==> src/rtl/chip8_pkg.sv <==
// Shared CHIP-8 types and widths: the random-unit state enum plus the register
// index and byte widths used by the CPU and the V-register file.
package chip8_pkg;

    localparam int VREG_IDX_W = 4;
    localparam int BYTE_W     = 8;

    typedef enum logic [1:0] {
        RAND_IDLE   = 2'd0,
        RAND_SAMPLE = 2'd1,
        RAND_WRITE  = 2'd2
    } rand_state_t;

endpackage

==> src/rtl/chip8_rand_unit_if.sv <==
// CXNN request handshake plus the V-register write port, grouped for the CPU
// (master) and the random unit (slave).
interface chip8_rand_unit_if;
    import chip8_pkg::*;

    logic                  req_valid;
    logic                  req_ready;
    logic [VREG_IDX_W-1:0] req_x;
    logic [BYTE_W-1:0]     req_nn;
    logic                  wr_en;
    logic [VREG_IDX_W-1:0] wr_addr;
    logic [BYTE_W-1:0]     wr_data;
    logic                  done;

    modport master (
        output req_valid, req_x, req_nn,
        input  req_ready, wr_en, wr_addr, wr_data, done
    );

    modport slave (
        input  req_valid, req_x, req_nn,
        output req_ready, wr_en, wr_addr, wr_data, done
    );
endinterface

==> src/rtl/chip8_edge_rise.sv <==
// Single-bit rising-edge detector: one-cycle pulse in the cycle after a 0->1
// transition of din. Also used by the keypad wait instruction.
module chip8_edge_rise (
    input  logic clk,
    input  logic rst,
    input  logic din,
    output logic pulse
);

    logic prev_reg;
    logic pulse_reg;

    always_ff @(posedge clk) begin
        if (rst) begin
            prev_reg  <= 1'b0;
            pulse_reg <= 1'b0;
        end else begin
            prev_reg  <= din;
            pulse_reg <= din & ~prev_reg;
        end
    end

    assign pulse = pulse_reg;

endmodule

==> src/rtl/chip8_rand_unit.sv <==
// CHIP-8 CXNN executor: samples the rng byte, masks it with NN and writes VX.
// Define CHIP8_RNG_STIR_EN to turn keypad presses into rng stir pulses.
module chip8_rand_unit
    import chip8_pkg::*;
#(
    parameter int MIN_GAP = 1
) (
    input  logic               clk,
    input  logic               rst,
    chip8_rand_unit_if.slave   bus,
    input  logic [BYTE_W-1:0]  rng_byte,
    output logic               rng_stir,
    input  logic               key_down
);

    localparam logic [3:0] GAP = 4'(MIN_GAP);

    rand_state_t           state_reg, state_next;
    logic [VREG_IDX_W-1:0] x_reg;
    logic [BYTE_W-1:0]     nn_reg;
    logic [3:0]            gap_reg;
    logic [VREG_IDX_W-1:0] addr_reg;
    logic [BYTE_W-1:0]     data_reg;
    logic                  accept;
    logic                  sample;

    always_ff @(posedge clk) begin
        if (rst) begin
            state_reg <= RAND_IDLE;
            x_reg     <= '0;
            nn_reg    <= '0;
            gap_reg   <= GAP;
            addr_reg  <= '0;
            data_reg  <= '0;
        end else begin
            state_reg <= state_next;
            if (accept) begin
                x_reg  <= bus.req_x;
                nn_reg <= bus.req_nn;
            end
            // Output registers load only on a sample so they hold between writes.
            if (sample) begin
                data_reg <= rng_byte & nn_reg;
                addr_reg <= x_reg;
                gap_reg  <= '0;
            end else if (gap_reg < GAP) begin
                gap_reg <= gap_reg + 4'd1;
            end
        end
    end

    always_comb begin
        state_next = state_reg;
        accept     = 1'b0;
        sample     = 1'b0;
        case (state_reg)
            RAND_IDLE: begin
                if (bus.req_valid) begin
                    accept     = 1'b1;
                    state_next = RAND_SAMPLE;
                end
            end
            RAND_SAMPLE: begin
                if (gap_reg >= GAP) begin
                    sample     = 1'b1;
                    state_next = RAND_WRITE;
                end
            end
            RAND_WRITE: state_next = RAND_IDLE;
            default:    state_next = RAND_IDLE;
        endcase
    end

    // Gated by rst so nothing handshakes or writes while reset is held.
    assign bus.req_ready = (state_reg == RAND_IDLE)  && !rst;
    assign bus.wr_en     = (state_reg == RAND_WRITE) && !rst;
    assign bus.done      = (state_reg == RAND_WRITE) && !rst;
    assign bus.wr_addr   = addr_reg;
    assign bus.wr_data   = data_reg;

`ifdef CHIP8_RNG_STIR_EN
    chip8_edge_rise u_stir (
        .clk   (clk),
        .rst   (rst),
        .din   (key_down),
        .pulse (rng_stir)
    );
`else
    logic key_unused;
    assign key_unused = key_down;
    assign rng_stir   = 1'b0;
`endif

endmodule

==> src/flat_wrapper.sv <==
// flat-port wrapper written by rule: the top's interface ports become plain ports
module chip8_rand_unit_flat import chip8_pkg::*;
#(
    parameter int MIN_GAP = 1
)
  (clk, rst, rng_byte, rng_stir, key_down, bus_req_valid, bus_req_x, bus_req_nn, bus_req_ready, bus_wr_en, bus_wr_addr, bus_wr_data, bus_done);
  chip8_rand_unit_if bus_i ();
  input  logic clk;
  input  logic rst;
  input  logic [BYTE_W-1:0] rng_byte;
  output logic rng_stir;
  input  logic key_down;
  input wire logic [$bits(bus_i.req_valid)-1:0] bus_req_valid;
  input wire logic [$bits(bus_i.req_x)-1:0] bus_req_x;
  input wire logic [$bits(bus_i.req_nn)-1:0] bus_req_nn;
  output wire logic [$bits(bus_i.req_ready)-1:0] bus_req_ready;
  output wire logic [$bits(bus_i.wr_en)-1:0] bus_wr_en;
  output wire logic [$bits(bus_i.wr_addr)-1:0] bus_wr_addr;
  output wire logic [$bits(bus_i.wr_data)-1:0] bus_wr_data;
  output wire logic [$bits(bus_i.done)-1:0] bus_done;
  assign bus_i.req_valid = bus_req_valid;
  assign bus_i.req_x = bus_req_x;
  assign bus_i.req_nn = bus_req_nn;
  assign bus_req_ready = bus_i.req_ready;
  assign bus_wr_en = bus_i.wr_en;
  assign bus_wr_addr = bus_i.wr_addr;
  assign bus_wr_data = bus_i.wr_data;
  assign bus_done = bus_i.done;
  chip8_rand_unit #(.MIN_GAP(MIN_GAP)) u_core (.clk(clk), .rst(rst), .bus(bus_i), .rng_byte(rng_byte), .rng_stir(rng_stir), .key_down(key_down));
endmodule
==> config.mk <==
export PLATFORM = ihp-sg13g2
export DESIGN_NAME = chip8_rand_unit_flat
export DESIGN_NICKNAME = d
export VERILOG_FILES = /design/src/rtl/chip8_pkg.sv /design/src/rtl/chip8_rand_unit_if.sv /design/src/rtl/chip8_edge_rise.sv /design/src/rtl/chip8_rand_unit.sv /design/src/flat_wrapper.sv
export SDC_FILE = /design/constraint.sdc
export NUM_CORES = 1
export LEC_CHECK = 0
export ABC_AREA = 1
export BUFFER_PORTS_ARGS = -buffer_cell sg13g2_buf_2
export CORE_AREA = 20 20 93 96
export CTS_BUF_LIST = sg13g2_buf_2 sg13g2_buf_4 sg13g2_buf_8
export CTS_CLUSTER_SIZE = 6
export DETAILED_ROUTE_END_ITERATION = 12
export DIE_AREA = 0 0 113 116
export HOLD_SLACK_MARGIN = 0.03
export PLACE_DENSITY = 0.89
export SYNTH_ARGS = -nofsm -noshare
export SYNTH_HDL_FRONTEND = slang
export SYNTH_HIERARCHICAL = 1
export SYNTH_SLANG_ARGS = --single-unit
==> constraint.sdc <==
create_clock -name clk -period 0.85 [get_ports clk]
set_clock_uncertainty 0.15 [all_clocks]
set_input_delay 0.085 -clock clk [delete_from_list [all_inputs] [get_ports clk]]
set_output_delay 0.085 -clock clk [all_outputs]
set_load 0.01 [all_outputs]
* Word level (Yosys, flattened, before mapping) *
Cells that the tools add are included.

storage, ports and cells
  bits in registers = 30
  output and inout bits = 16
  input bits = 24
  logic and storage cells = 31

cells by class
  $lt $le $gt $ge = 2
  equal/unequal tests = 4
  mux-type cells = 9
  bitwise logic cells = 1
  reductions and logical operators = 7
  $add $sub $neg = 1

operators with widths
  operator                                                           number
  AND 8 bit                                                          1
  two-way mux 1 bit                                                  6
  adder 4 x 1 -> 4 bit, second input constant                        1
  greater-or-equal comparator 4 x 1 -> 1 bit, second input constant  1
  less-than comparator 4 x 1 -> 1 bit, second input constant         1
  two-way mux 2 bit                                                  2
  one-hot mux 2 bit (2 select lines)                                 1
  == test 2 x 1 -> 1 bit, second input constant                      1
  == test 2 bit, second input constant                               1
  logical AND 1 bit                                                  2
  logical NOT 2 bit                                                  1
  inequality test 2 x 1 -> 1 bit, second input constant              1
  inequality test 2 bit, second input constant                       1
  AND reduction 2 bit                                                1
  nonzero test 2 bit                                                 1
  OR reduction 2 bit                                                 1
  logical NOT 1 bit                                                  1

* Depth between registers and ports, before layout *
Gate-level depths: netlist of run 1.

  depth in word-level cells = 4
  mapped depth = 6
  mapped depth without buffers = 5

* Worst setup path after synthesis of run 1 *
Ideal clock, no wire load.

  path type = register -> register
  start = reg u_core.state_reg[1]
  end = reg u_core.nn_reg[3]
  library setup time = 119 ps
  path slack = -68 ps
  buffers on the path = 1
  stages on the path, launching flop included = 6
  arrival time = 650 ps
  required time = 581 ps
  clock period less this slack = 918 ps
  cell sequence = dfrbpq_1 > inv_4 > nand3_1 > buf_4 > o21ai_1 > nor2_1

between the ends
  word-level cells in the longest chain between the ends = 2

RTL lines
  item                    line                   source
  from (decl)             chip8_rand_unit.sv:18  rand_state_t state_reg, state_next;
  from (signal assigned)  chip8_rand_unit.sv:36  state_reg <= state_next;
  logical NOT 2 bit       chip8_rand_unit.sv:56  case (state_reg)
  two-way mux 1 bit       chip8_rand_unit.sv:56
  to (signal assigned)    chip8_rand_unit.sv:39  nn_reg <= bus.req_nn;
  to (decl)               chip8_rand_unit.sv:20  logic [BYTE_W-1:0] nn_reg;

Every way passes these cells.
A chain may end at the register's enable or synchronous reset.

* Worst setup path after layout of run 1 *
  start = reg u_core.state_reg[0]
  end = reg u_core.gap_reg[0]

between the ends
  word-level cells in the longest chain between the ends = 3
  elaborated cells between the ends (all ways) = 4
  classes of those cells = eq/ne (1); mux (2); reduce/logical (1)

RTL lines
  item                                                     line                   source
  == test 2 x 1 -> 1 bit (*)                               chip8_rand_unit.sv:56
  two-way mux 1 bit (*)                                    chip8_rand_unit.sv:56
  two-way mux 1 bit or nonzero test 2 bit (tied branches)  -
  to (signal assigned)                                     chip8_rand_unit.sv:47  gap_reg <= gap_reg + 4'd1;
  to (decl)                                                chip8_rand_unit.sv:21  logic [3:0] gap_reg;

Every way passes the cells marked *; elsewhere a longest branch is shown, timed or not.

==> out/metrics.json, run 1 <==
{
  "outcome": {"value": "finished, violations left"},
  "failing_checks": {"value": "setup timing"},
  "routedLengthmetal2": {"value": 3510, "unit": "µm"},
  "weighted_congestion_reported_at_the_end_of_routability_driven_placement": {"value": 0.491},
  "fanout_violations": {"value": 0},
  "first_drt_pass_iteration_count": {"value": 4},
  "timing.critical_path.to_type": {"value": "flip-flop"},
  "synth_area_per_cell": {"value": 16.5, "unit": "µm²"},
  "grt.overflow.total": {"value": 0},
  "post_drt_wl_per_cell": {"value": 23.5, "unit": "µm"},
  "yosys.area.top_type": {"value": "sg13g2_dfrbpq_1"},
  "part_of_the_power_in_registers": {"value": 60.4, "unit": "%"},
  "core_area": {"value": 5210, "unit": "µm²"},
  "vdd_drop_max": {"value": 7490, "unit": "µV"},
  "clock_network_fraction_of_total_power": {"value": 26.1, "unit": "%"},
  "clockRootBuffer": {"value": "sg13g2_buf_4"},
  "wirelength": {"value": 6420, "unit": "µm"},
  "io_buffers": {"value": 37},
  "dp_hpwl": {"value": 3740, "unit": "µm"},
  "drc": {"value": 0},
  "fin_nets": {"value": 292},
  "worst_ep_arrival_time": {"value": 960, "unit": "ps"},
  "pre_cts_ws": {"value": -58.1, "unit": "ps"},
  "finalSetupTns": {"value": -3250, "unit": "ps"},
  "timing.hold.worst.class": {"value": "input pin to flip-flop"},
  "hold_viol_final": {"value": 0},
  "ff_latch_count_synth": {"value": 30},
  "first_iter_violations": {"value": 85},
  "worstPathMaxFanout": {"value": 6},
  "cellInternalPower": {"value": 2750, "unit": "µW"},
  "timing.critical_path.cells": {"value": "inv_2 -> nor2_2 -> buf_2 -> nand2_2 -> buf_8 -> nor2_2 -> nor2_1"},
  "whs": {"value": 35.8, "unit": "ps"},
  "grt_start_max_net_pins": {"value": 9},
  "wl_metal4": {"value": 491, "unit": "µm"},
  "synth.yosys.seq_area_share": {"value": 58.6, "unit": "%"},
  "setup.worst_path.class": {"value": "flip-flop to flip-flop"},
  "viasPerCell": {"value": 5.33},
  "slew_viol_final": {"value": 0},
  "clock-sinks": {"value": 30},
  "die_width": {"value": 113, "unit": "µm"},
  "area_of_the_die": {"value": 13100, "unit": "µm²"},
  "powerDensity": {"value": 837, "unit": "nW/µm²"},
  "clkSlewWorstSetupHoldPaths": {"value": 40, "unit": "ps"},
  "die-height": {"value": 116, "unit": "µm"},
  "clockBufferDepth": {"value": 2},
  "insertedDiodeCount": {"value": 0},
  "metal3_wirelength": {"value": 2410, "unit": "µm"},
  "clock_latency_of_the_later_clocked_register_in_the_worst_skew_pair": {"value": 220, "unit": "ps"},
  "yosysWarnings": {"value": 4},
  "final_antenna_net_count": {"value": 0},
  "period_needed": {"value": 1010, "unit": "ps"},
  "worst_setup_path_start_kind": {"value": "flip-flop"},
  "grt.total_usage": {"value": 6.79, "unit": "%"},
  "htreeDepth": {"value": 3},
  "pin_count": {"value": 40},
  "final.setup.worst_slack": {"value": -163, "unit": "ps"},
  "place.detailed.instances": {"value": 233},
  "n_tap_cell": {"value": 0},
  "total_switching_power": {"value": 602, "unit": "µW"},
  "syn_to_final_growth": {"value": 59.7, "unit": "%"},
  "fill_cells": {"value": 182},
  "worst_path_most_repeated_cell": {"value": "sg13g2_nor2_2"},
  "cap_viol_max_count": {"value": 0},
  "final_cell_mix": {"value": "sg13g2_buf_2 (47), sg13g2_tiehi (30), sg13g2_dfrbpq_1 (25), sg13g2_dlygate4sd3_1 (21), sg13g2_nand2_1 (20)"},
  "cts_tree": {"value": "done"},
  "rows": {"value": 19},
  "drive_gt1_share": {"value": 37.0, "unit": "%"},
  "worst_ep_required_time": {"value": 800, "unit": "ps"},
  "achievable-frequency": {"value": 987, "unit": "MHz"},
  "grt_pass1_wl": {"value": 9380, "unit": "µm"},
  "synthCells": {"value": 152},
  "slew_headroom": {"value": 94.9, "unit": "%"},
  "grt_antenna_before_repair": {"value": 0},
  "post_layout_nonfiller_instances": {"value": 273},
  "crit_path_max_incr_delay": {"value": 190, "unit": "ps"},
  "dr_total_vias": {"value": 1454},
  "pwr-share-comb": {"value": 13.5, "unit": "%"},
  "most_common_library_cell_in_the_layout_ignoring_fill_and_taps": {"value": "sg13g2_buf_2"},
  "leakage": {"value": 0.119, "unit": "µW"},
  "setup_violations": {"value": 33},
  "yosys.cell_types.count": {"value": 20},
  "critical-path-slowest-cell": {"value": "sg13g2_dfrbpq_2"},
  "worst_slew_pin_slew": {"value": 128, "unit": "ps"},
  "synth_top_cells_by_area": {"value": "sg13g2_dfrbpq_1 (59%), sg13g2_nand2_1 (6.4%), sg13g2_nor2_1 (6.1%)"},
  "vias_in_the_first_global_route": {"value": 1423},
  "cts_inserted_buffers": {"value": 9},
  "synth_top_area_share": {"value": 58.6, "unit": "%"},
  "final.period_utilization": {"value": 119, "unit": "%"},
  "rr_worst_depth": {"value": 7},
  "total_power": {"value": 3350, "unit": "µW"},
  "power.switching_fraction": {"value": 18.0, "unit": "%"},
  "synth_area": {"value": 2510, "unit": "µm²"},
  "initial_utilization": {"value": 48.2, "unit": "%"},
  "setup_repair_after_global_routing_missed_its_margin": {"value": "yes"},
  "worstHoldPathCells": {"value": 5}
}
==> area by class of cell <==
class	instances	area, µm²	area share [%]
tie	31	225	5.62
multi-input combinational	97	880	22.0
clock inverter	2	10.9	0.272
inverter	13	90.7	2.27
clock buffer	14	176	4.40
timing repair buffer	86	1140	28.5
sequential	30	1480	36.9
==> per-stage QoR <==
stage                     util (%)  area, µm²
after floorplan                  -       2750
after global placement        63.3       3300
after detailed placement      63.3       3300
after CTS                     75.1       3910
after global routing          76.9       4000
final                         76.9       4000
==> worst paths after layout <==
path	from	to	slack, ps
setup / recovery	u_core/state_reg[0]	u_core/gap_reg[0]	-160
hold / removal	rng_byte[0]	u_core/bus.wr_data[0]	40
setup reg to reg	u_core/state_reg[0]	u_core/gap_reg[0]	-160
hold reg to reg	u_core/gap_reg[1]	u_core/gap_reg[1]	140
==> power by group through the flow <==
stage                     clock network, µW  registers, µW  logic (µW)
after detailed placement                  0           2040         310
after global placement                    0           2040         299
after floorplan                           0           2040         164
after global routing                    955           2030         486
final                                   874           2020         453
after CTS                               878           2020         398
==> cells in the mapped netlist <==
cell / instances
sg13g2_buf_4: 1
sg13g2_tielo: 1
sg13g2_nor2_1: 21
sg13g2_nand2_2: 2
sg13g2_nand4_1: 12
sg13g2_inv_2: 3
sg13g2_inv_4: 1
sg13g2_tiehi: 1
sg13g2_nor2_2: 8
sg13g2_nor2b_1: 3
sg13g2_nand3_1: 13
sg13g2_buf_8: 1
sg13g2_nand2_1: 22
sg13g2_nor3_1: 3
sg13g2_o21ai_1: 12
sg13g2_buf_1: 6
sg13g2_dfrbpq_1: 30
sg13g2_inv_1: 9
sg13g2_buf_2: 2
sg13g2_a21oi_1: 1
==> critical path, delay by kind of cell, from the launching register on <==
family        cells  cell delay [ps]
flops             1              190
simple gates      4              290
buf+inv           3              250
==> repair_timing <==
action | CTS | global route
resized for setup | 16 | 14
setup buffers | 1 | 3
endpoints found under the setup margin | 33 | 33
pin swaps | 9 | 8
hold endpoints to repair | 22 | 0
hold buffers | 21 | 0
==> routing by layer <==
layer   part of all wire (%)  track usage, %  vias up
Metal2                    55            18.9      659
Metal1                     -               -      725
Metal4                   7.6           0.713        0
Metal3                    38            8.78       70
Metal5                     0               0        -
==> kinds of logic after synthesis <==
logic type	share of synthesized area [%]
compound gates	4.70
flops	58.6
other cells	0.579
simple gates	28.9
buf+inv	7.24
Power figures use the tool's default switching activity.
==> run 2, diff against run 1 <==
--- a/config.mk
+++ b/config.mk
@@ -13,6 +13,7 @@
 export DETAILED_ROUTE_END_ITERATION = 12
 export DIE_AREA = 0 0 113 116
 export HOLD_SLACK_MARGIN = 0.03
+export MAX_ROUTING_LAYER = Metal4
 export PLACE_DENSITY = 0.89
 export SYNTH_ARGS = -nofsm -noshare
 export SYNTH_HDL_FRONTEND = slang
==> out/metrics.json, run 2 (same netlist as run 1, synthesis figures left out) <==
{
  "outcome": {"value": "finished, violations left"},
  "failing_checks": {"value": "setup timing"},
  "final.setup.worst_slack": {"value": -172, "unit": "ps", "change": "-8.51 ps"},
  "clockBufferDepth": {"value": 2, "change": "unchanged"},
  "setup_violations": {"value": 33, "change": "unchanged"},
  "slew_headroom": {"value": 94.9, "unit": "%", "change": "about the same"},
  "n_tap_cell": {"value": 0, "change": "unchanged"},
  "clkSlewWorstSetupHoldPaths": {"value": 40, "unit": "ps", "change": "about the same"},
  "layout.area.seq": {"value": 1480, "unit": "µm²", "change": "unchanged"},
  "pre_cts_ws": {"value": -58.1, "unit": "ps", "change": "unchanged"},
  "io_buffers": {"value": 37, "change": "unchanged"},
  "first_iter_violations": {"value": 149, "change": "+75%"},
  "wirelength": {"value": 6540, "unit": "µm", "change": "+1.9%"},
  "cts_inserted_buffers": {"value": 9, "change": "unchanged"},
  "syn_to_final_growth": {"value": 60.5, "unit": "%"},
  "crit_path_max_incr_delay": {"value": 190, "unit": "ps", "change": "about the same"},
  "multi_input_comb_area": {"value": 887, "unit": "µm²", "change": "+0.83%"},
  "worst_ep_arrival_time": {"value": 960, "unit": "ps", "change": "about the same"},
  "period_needed": {"value": 1020, "unit": "ps", "change": "+8.51 ps"},
  "timing.critical_path.cells": {"value": "inv_2 -> nor2_2 -> buf_2 -> nand2_2 -> buf_8 -> nand3_1 -> nand2_1"},
  "post_drt_wl_per_cell": {"value": 24.0, "unit": "µm", "change": "+1.9%"},
  "htreeDepth": {"value": 3, "change": "unchanged"},
  "total_power": {"value": 3380, "unit": "µW", "change": "+0.73%"},
  "clockRootBuffer": {"value": "sg13g2_buf_4"},
  "routedLengthmetal2": {"value": 3570, "unit": "µm", "change": "+1.6%"},
  "insertedDiodeCount": {"value": 0, "change": "unchanged"},
  "timing.hold.worst.class": {"value": "input pin to flip-flop"},
  "cap_viol_max_count": {"value": 0, "change": "unchanged"},
  "slew_viol_final": {"value": 0, "change": "unchanged"},
  "final.period_utilization": {"value": 120, "unit": "%", "change": "+1.0 points"},
  "grt_start_max_net_pins": {"value": 9, "change": "unchanged"},
  "worst_setup_path_start_kind": {"value": "flip-flop"},
  "die-height": {"value": 116, "unit": "µm", "change": "unchanged"},
  "place.detailed.instances": {"value": 233, "change": "unchanged"},
  "timing.critical_path.to_type": {"value": "flip-flop"},
  "vias_in_the_first_global_route": {"value": 1432, "change": "+0.63%"},
  "achievable-frequency": {"value": 979, "unit": "MHz", "change": "-0.83%"},
  "metal3_wirelength": {"value": 2420, "unit": "µm", "change": "+0.37%"},
  "first_drt_pass_iteration_count": {"value": 4, "change": "unchanged"},
  "dp_hpwl": {"value": 3740, "unit": "µm", "change": "unchanged"},
  "powerDensity": {"value": 839, "unit": "nW/µm²", "change": "+0.23%"},
  "wl_metal4": {"value": 548, "unit": "µm", "change": "+12%"},
  "clock_latency_of_the_later_clocked_register_in_the_worst_skew_pair": {"value": 230, "unit": "ps", "change": "about the same"},
  "worst_slew_pin_slew": {"value": 129, "unit": "ps", "change": "+0.435 ps"},
  "setup.worst_path.class": {"value": "flip-flop to flip-flop"},
  "grt_pass1_wl": {"value": 9450, "unit": "µm", "change": "+0.77%"},
  "critical-path-slowest-cell": {"value": "sg13g2_dfrbpq_2"},
  "final_antenna_net_count": {"value": 0, "change": "unchanged"},
  "cts_tree": {"value": "done"},
  "post_layout_nonfiller_instances": {"value": 273, "change": "unchanged"},
  "initial_utilization": {"value": 48.2, "unit": "%", "change": "unchanged"},
  "grt.total_usage": {"value": 9.36, "unit": "%", "change": "+2.6 points"},
  "finalSetupTns": {"value": -3610, "unit": "ps", "change": "-369 ps"},
  "hold_viol_final": {"value": 0, "change": "unchanged"},
  "worstPathMaxFanout": {"value": 8, "change": "+2"},
  "fanout_violations": {"value": 0, "change": "unchanged"},
  "weighted_congestion_reported_at_the_end_of_routability_driven_placement": {"value": 0.606, "change": "+23%"},
  "dr.max_layer_used": {"value": "Metal4"},
  "worst_ep_required_time": {"value": 790, "unit": "ps", "change": "about the same"},
  "final_cell_mix": {"value": "sg13g2_buf_2 (47), sg13g2_tiehi (30), sg13g2_dfrbpq_1 (25), sg13g2_dlygate4sd3_1 (21), sg13g2_nand2_1 (20)"},
  "fill_cells": {"value": 181, "change": "-0.55%"},
  "fin_nets": {"value": 292, "change": "unchanged"},
  "viasPerCell": {"value": 5.41, "change": "+1.7%"},
  "core_area": {"value": 5210, "unit": "µm²", "change": "unchanged"},
  "pin_count": {"value": 40, "change": "unchanged"},
  "die_width": {"value": 113, "unit": "µm", "change": "unchanged"},
  "drive_gt1_share": {"value": 37.7, "unit": "%", "change": "+0.73 points"},
  "most_common_library_cell_in_the_layout_ignoring_fill_and_taps": {"value": "sg13g2_buf_2"},
  "grt_antenna_before_repair": {"value": 0, "change": "unchanged"},
  "rows": {"value": 19, "change": "unchanged"},
  "setup_repair_after_global_routing_missed_its_margin": {"value": "yes"},
  "vdd_drop_max": {"value": 7890, "unit": "µV", "change": "+5.3%"},
  "leakage": {"value": 0.118, "unit": "µW", "change": "-0.87%"},
  "grt.overflow.total": {"value": 0, "change": "unchanged"},
  "dr_total_vias": {"value": 1478, "change": "+1.7%"},
  "drc": {"value": 0, "change": "unchanged"},
  "area_of_the_die": {"value": 13100, "unit": "µm²", "change": "unchanged"},
  "clock-sinks": {"value": 30, "change": "unchanged"}
}
-- run 2: cell type report --
| type | instances | share of cell area [%] |
|---|---|---|
| flip-flops and latches | 30 | 36.7 |
| clock inverters | 2 | 0.271 |
| clock buffers | 14 | 4.37 |
| repair buffers | 86 | 28.7 |
| inverters | 13 | 2.25 |
| tie cells | 31 | 5.59 |
| multi-input cells | 97 | 22.0 |
-- run 2: final timing paths --
check / startpoint / endpoint / slack [ps] / cells after the start
hold reg to reg: u_core/gap_reg[1] / u_core/gap_reg[1] / 140 / 1
setup reg to reg: u_core/state_reg[0] / u_core/bus.wr_data[4] / -170 / 7
hold / removal: rng_byte[0] / u_core/bus.wr_data[0] / 20 / 5
setup / recovery: u_core/state_reg[0] / u_core/bus.wr_data[4] / -170 / 7
-- run 2: worst max-delay path, delay by kind of cell, from the launching register on --
family                 cells  cell delay [ps]
flip-flops                 1              190
buffers and inverters      3              260
AND/OR/NAND/NOR            4              290
-- run 2: metrics by stage --
| step | utilization [%] | cell area [µm²] | hold slack [ps] |
|---|---|---|---|
| after floorplan | - | 2750 | -12.3 |
| after global placement | 63.3 | 3300 | 116 |
| after detailed placement | 63.3 | 3300 | 119 |
| after CTS | 75.1 | 3910 | 7.02 |
| after global routing | 77.3 | 4020 | 42.1 |
| final | 77.3 | 4020 | 21.0 |
-- run 2: repair_timing --
action	CTS	global route
endpoints found under the hold margin	22	0
setup buffers	1	3
setup endpoints to repair	33	33
hold buffers	21	0
pin swaps	9	10
resized for setup	16	16
-- run 2: where the power goes --
group / switching [µW] / internal, µW
clock network: 382 / 506
registers: 32.7 / 1990
logic: 206 / 256
-- run 2: routing by layer --
| metal | track usage (%) | vias up |
|---|---|---|
| Metal1 | - | 724 |
| Metal3 | 8.81 | 82 |
| Metal2 | 18.7 | 672 |
| Metal5 | - | - |
| Metal4 | 0.713 | 0 |
==> run 3, diff against run 2 <==
--- a/config.mk
+++ b/config.mk
@@ -8,7 +8,7 @@
 export ABC_AREA = 1
 export BUFFER_PORTS_ARGS = -buffer_cell sg13g2_buf_2
 export CORE_AREA = 20 20 93 96
-export CTS_BUF_LIST = sg13g2_buf_2 sg13g2_buf_4 sg13g2_buf_8
+export CTS_BUF_LIST = sg13g2_buf_2
 export CTS_CLUSTER_SIZE = 6
 export DETAILED_ROUTE_END_ITERATION = 12
 export DIE_AREA = 0 0 113 116
==> out/metrics.json, run 3 (same netlist as run 1, synthesis figures left out) <==
{
  "globalRoute.busiestLayer": {"value": "Metal2"},
  "setup_violations": {"value": 33, "change": "unchanged"},
  "wirelength": {"value": 6560, "unit": "µm", "change": "+0.23%"},
  "htreeDepth": {"value": 3, "change": "unchanged"},
  "drive_gt1_share": {"value": 34.8, "unit": "%", "change": "-2.9 points"},
  "area_of_the_die": {"value": 13100, "unit": "µm²", "change": "unchanged"},
  "slew_viol_final": {"value": 0, "change": "unchanged"},
  "io_buffers": {"value": 37, "change": "unchanged"},
  "clockRootBuffer": {"value": "sg13g2_buf_2"},
  "cap_viol_max_count": {"value": 0, "change": "unchanged"},
  "vdd_drop_max": {"value": 7510, "unit": "µV", "change": "-4.9%"},
  "r2r_end": {"value": "u_core/nn_reg[7]"},
  "worst_ep_required_time": {"value": 830, "unit": "ps", "change": "+40 ps"},
  "first_drt_pass_iteration_count": {"value": 4, "change": "unchanged"},
  "wl_metal4": {"value": 532, "unit": "µm", "change": "-2.9%"},
  "fill_cells": {"value": 185, "change": "+2.2%"},
  "setup.reg_to_reg.worst_slack": {"value": -200, "unit": "ps", "change": "-30 ps"},
  "final.period_utilization": {"value": 124, "unit": "%", "change": "+3.8 points"},
  "clockBufferDepth": {"value": 2, "change": "unchanged"},
  "failing_checks": {"value": "setup timing"},
  "viasPerCell": {"value": 5.45, "change": "+0.72%"},
  "insertedDiodeCount": {"value": 0, "change": "unchanged"},
  "slew_headroom": {"value": 93.7, "unit": "%", "change": "-1.1 points"},
  "dp_hpwl": {"value": 3740, "unit": "µm", "change": "unchanged"},
  "achievable-frequency": {"value": 949, "unit": "MHz", "change": "-3.1%"},
  "total_power": {"value": 3160, "unit": "µW", "change": "-6.5%"},
  "dr_total_vias": {"value": 1505, "change": "+1.8%"},
  "grt.total_usage": {"value": 9.30, "unit": "%", "change": "-0.065 points"},
  "worst_setup_path_start_kind": {"value": "flip-flop"},
  "grt.overflow.total": {"value": 0, "change": "unchanged"},
  "period_needed": {"value": 1050, "unit": "ps", "change": "+32.5 ps"},
  "timing.critical_path.to_type": {"value": "flip-flop"},
  "cts_inserted_buffers": {"value": 9, "change": "unchanged"},
  "die-height": {"value": 116, "unit": "µm", "change": "unchanged"},
  "worst_ep_arrival_time": {"value": 1030, "unit": "ps", "change": "+70 ps"},
  "die_width": {"value": 113, "unit": "µm", "change": "unchanged"},
  "most_common_library_cell_in_the_layout_ignoring_fill_and_taps": {"value": "sg13g2_buf_2"},
  "pre_cts_ws": {"value": -58.1, "unit": "ps", "change": "unchanged"},
  "cp-startpoint": {"value": "u_core/state_reg[1]"},
  "hold_viol_final": {"value": 0, "change": "unchanged"},
  "final_antenna_net_count": {"value": 0, "change": "unchanged"},
  "setup_repair_after_global_routing_missed_its_margin": {"value": "yes"},
  "core_area": {"value": 5210, "unit": "µm²", "change": "unchanged"},
  "r2r-start": {"value": "u_core/state_reg[1]"},
  "critPathCapture": {"value": "u_core/nn_reg[7]"},
  "post_drt_wl_per_cell": {"value": 23.8, "unit": "µm", "change": "-0.86%"},
  "grt_start_max_net_pins": {"value": 9, "change": "unchanged"},
  "grt_antenna_before_repair": {"value": 0, "change": "unchanged"},
  "clock-sinks": {"value": 30, "change": "unchanged"},
  "n_tap_cell": {"value": 0, "change": "unchanged"},
  "pin_count": {"value": 40, "change": "unchanged"},
  "final_cell_mix": {"value": "sg13g2_buf_2 (54), sg13g2_tiehi (30), sg13g2_dfrbpq_1 (27), sg13g2_dlygate4sd3_1 (23), sg13g2_nand2_1 (20)"},
  "rr_worst_depth": {"value": 7, "change": "unchanged"},
  "clkSlewWorstSetupHoldPaths": {"value": 60, "unit": "ps", "change": "+20 ps"},
  "grt.metal2_usage": {"value": 18.6, "unit": "%", "change": "-0.071 points"},
  "setup.worst_path.class": {"value": "flip-flop to flip-flop"},
  "routedLengthmetal2": {"value": 3550, "unit": "µm", "change": "-0.42%"},
  "cts_tree": {"value": "done"},
  "grt.metal4_usage": {"value": 0.107, "unit": "%", "change": "-0.61 points"},
  "fin_nets": {"value": 295, "change": "+1.0%"},
  "syn_to_final_growth": {"value": 58.3, "unit": "%"},
  "rows": {"value": 19, "change": "unchanged"},
  "leakage": {"value": 0.119, "unit": "µW", "change": "+1.2%"},
  "clock_latency_of_the_later_clocked_register_in_the_worst_skew_pair": {"value": 240, "unit": "ps", "change": "about the same"},
  "metal3_wirelength": {"value": 2470, "unit": "µm", "change": "+1.9%"},
  "outcome": {"value": "finished, violations left"},
  "initial_utilization": {"value": 48.2, "unit": "%", "change": "unchanged"},
  "global_route.usage.metal3": {"value": 9.17, "unit": "%", "change": "+0.36 points"},
  "vias_in_the_first_global_route": {"value": 1471, "change": "+2.7%"},
  "worstPathMaxFanout": {"value": 6, "change": "-2"},
  "powerDensity": {"value": 795, "unit": "nW/µm²", "change": "-5.2%"},
  "fanout_violations": {"value": 0, "change": "unchanged"},
  "timing.hold.worst.class": {"value": "input pin to flip-flop"},
  "worst_slew_pin_slew": {"value": 157, "unit": "ps", "change": "+28.6 ps"},
  "drc": {"value": 0, "change": "unchanged"},
  "grt_pass1_wl": {"value": 9520, "unit": "µm", "change": "+0.69%"},
  "final.setup.worst_slack": {"value": -204, "unit": "ps", "change": "-32.5 ps"},
  "first_iter_violations": {"value": 125, "change": "-16%"},
  "weighted_congestion_reported_at_the_end_of_routability_driven_placement": {"value": 0.606, "change": "unchanged"}
}
-- run 3: changes by cell type in the layout (fill, tap and decap cells not counted), sizes merged --
| cell | change |
|---|---|
| buf | +1 |
| dlygate4sd3 | +2 |
-- run 3: area by class of cell --
class / count / area, µm² / share of cell area [%]
clock buffer: 14 / 127 / 3.20
clock inverter: 2 / 10.9 / 0.274
inverter: 13 / 87.1 / 2.19
multi-input combinational: 97 / 882 / 22.2
sequential: 30 / 1480 / 37.2
timing repair buffer: 89 / 1160 / 29.3
tie: 31 / 225 / 5.67
-- run 3: worst min path at each step --
stage                                 start               endpoint  slack (ps)  cells after the start
after floorplan                         rst    u_core/state_reg[0]         -10                      1
after global placement    u_core/gap_reg[2]      u_core/gap_reg[2]         120                      1
after detailed placement  u_core/gap_reg[2]      u_core/gap_reg[2]         120                      1
after CTS                               rst  u_core/bus.wr_data[2]          30                      5
after global routing                    rst  u_core/bus.wr_data[2]          40                      5
final                                   rst  u_core/bus.wr_addr[3]          40                      5
-- run 3: metal layers --
layer / vias up / part of all wire [%]
Metal4: 0 / 8.1
Metal5: - / 0
Metal3: 86 / 38
Metal2: 689 / 54
Metal1: 730 / -
-- run 3: stage by stage --
| stage | setup TNS [ps] | hold slack [ps] | cell area [µm²] | util (%) | std cells |
|---|---|---|---|---|---|
| after floorplan | -661 | -12.3 | 2750 | - | 181 |
| after global placement | -588 | 116 | 3300 | 63.3 | 233 |
| after detailed placement | -959 | 119 | 3300 | 63.3 | 233 |
| after CTS | -1630 | 31.6 | 3900 | 74.8 | 273 |
| after global routing | -6040 | 43.4 | 3970 | 76.3 | 276 |
| final | -4450 | 37.7 | 3970 | 76.3 | 276 |
-- run 3: power by group --
part           internal (µW)  switching [µW]
sequential              1980            33.3
clock                    326             361
combinational            250             204
total                   2560             598
-- run 3: worst max-delay path, stage by stage (launching register included) --
cell,delay (ps)
sg13g2_dfrbpq_2,210
sg13g2_inv_4,30
sg13g2_buf_1,70
sg13g2_nand3_1,70
sg13g2_buf_4,120
sg13g2_buf_8,90
sg13g2_o21ai_1,140
sg13g2_nor2_1,70
-- run 3: repair_timing --
action                                  4_1_cts  5_1_grt
gates resized for setup                      16        7
cloned                                        0        0
setup buffers                                 1        3
endpoints found under the setup margin       33       33
hold buffers                                 23        0
pin swaps                                    10       15
hold endpoints to repair                     22        0
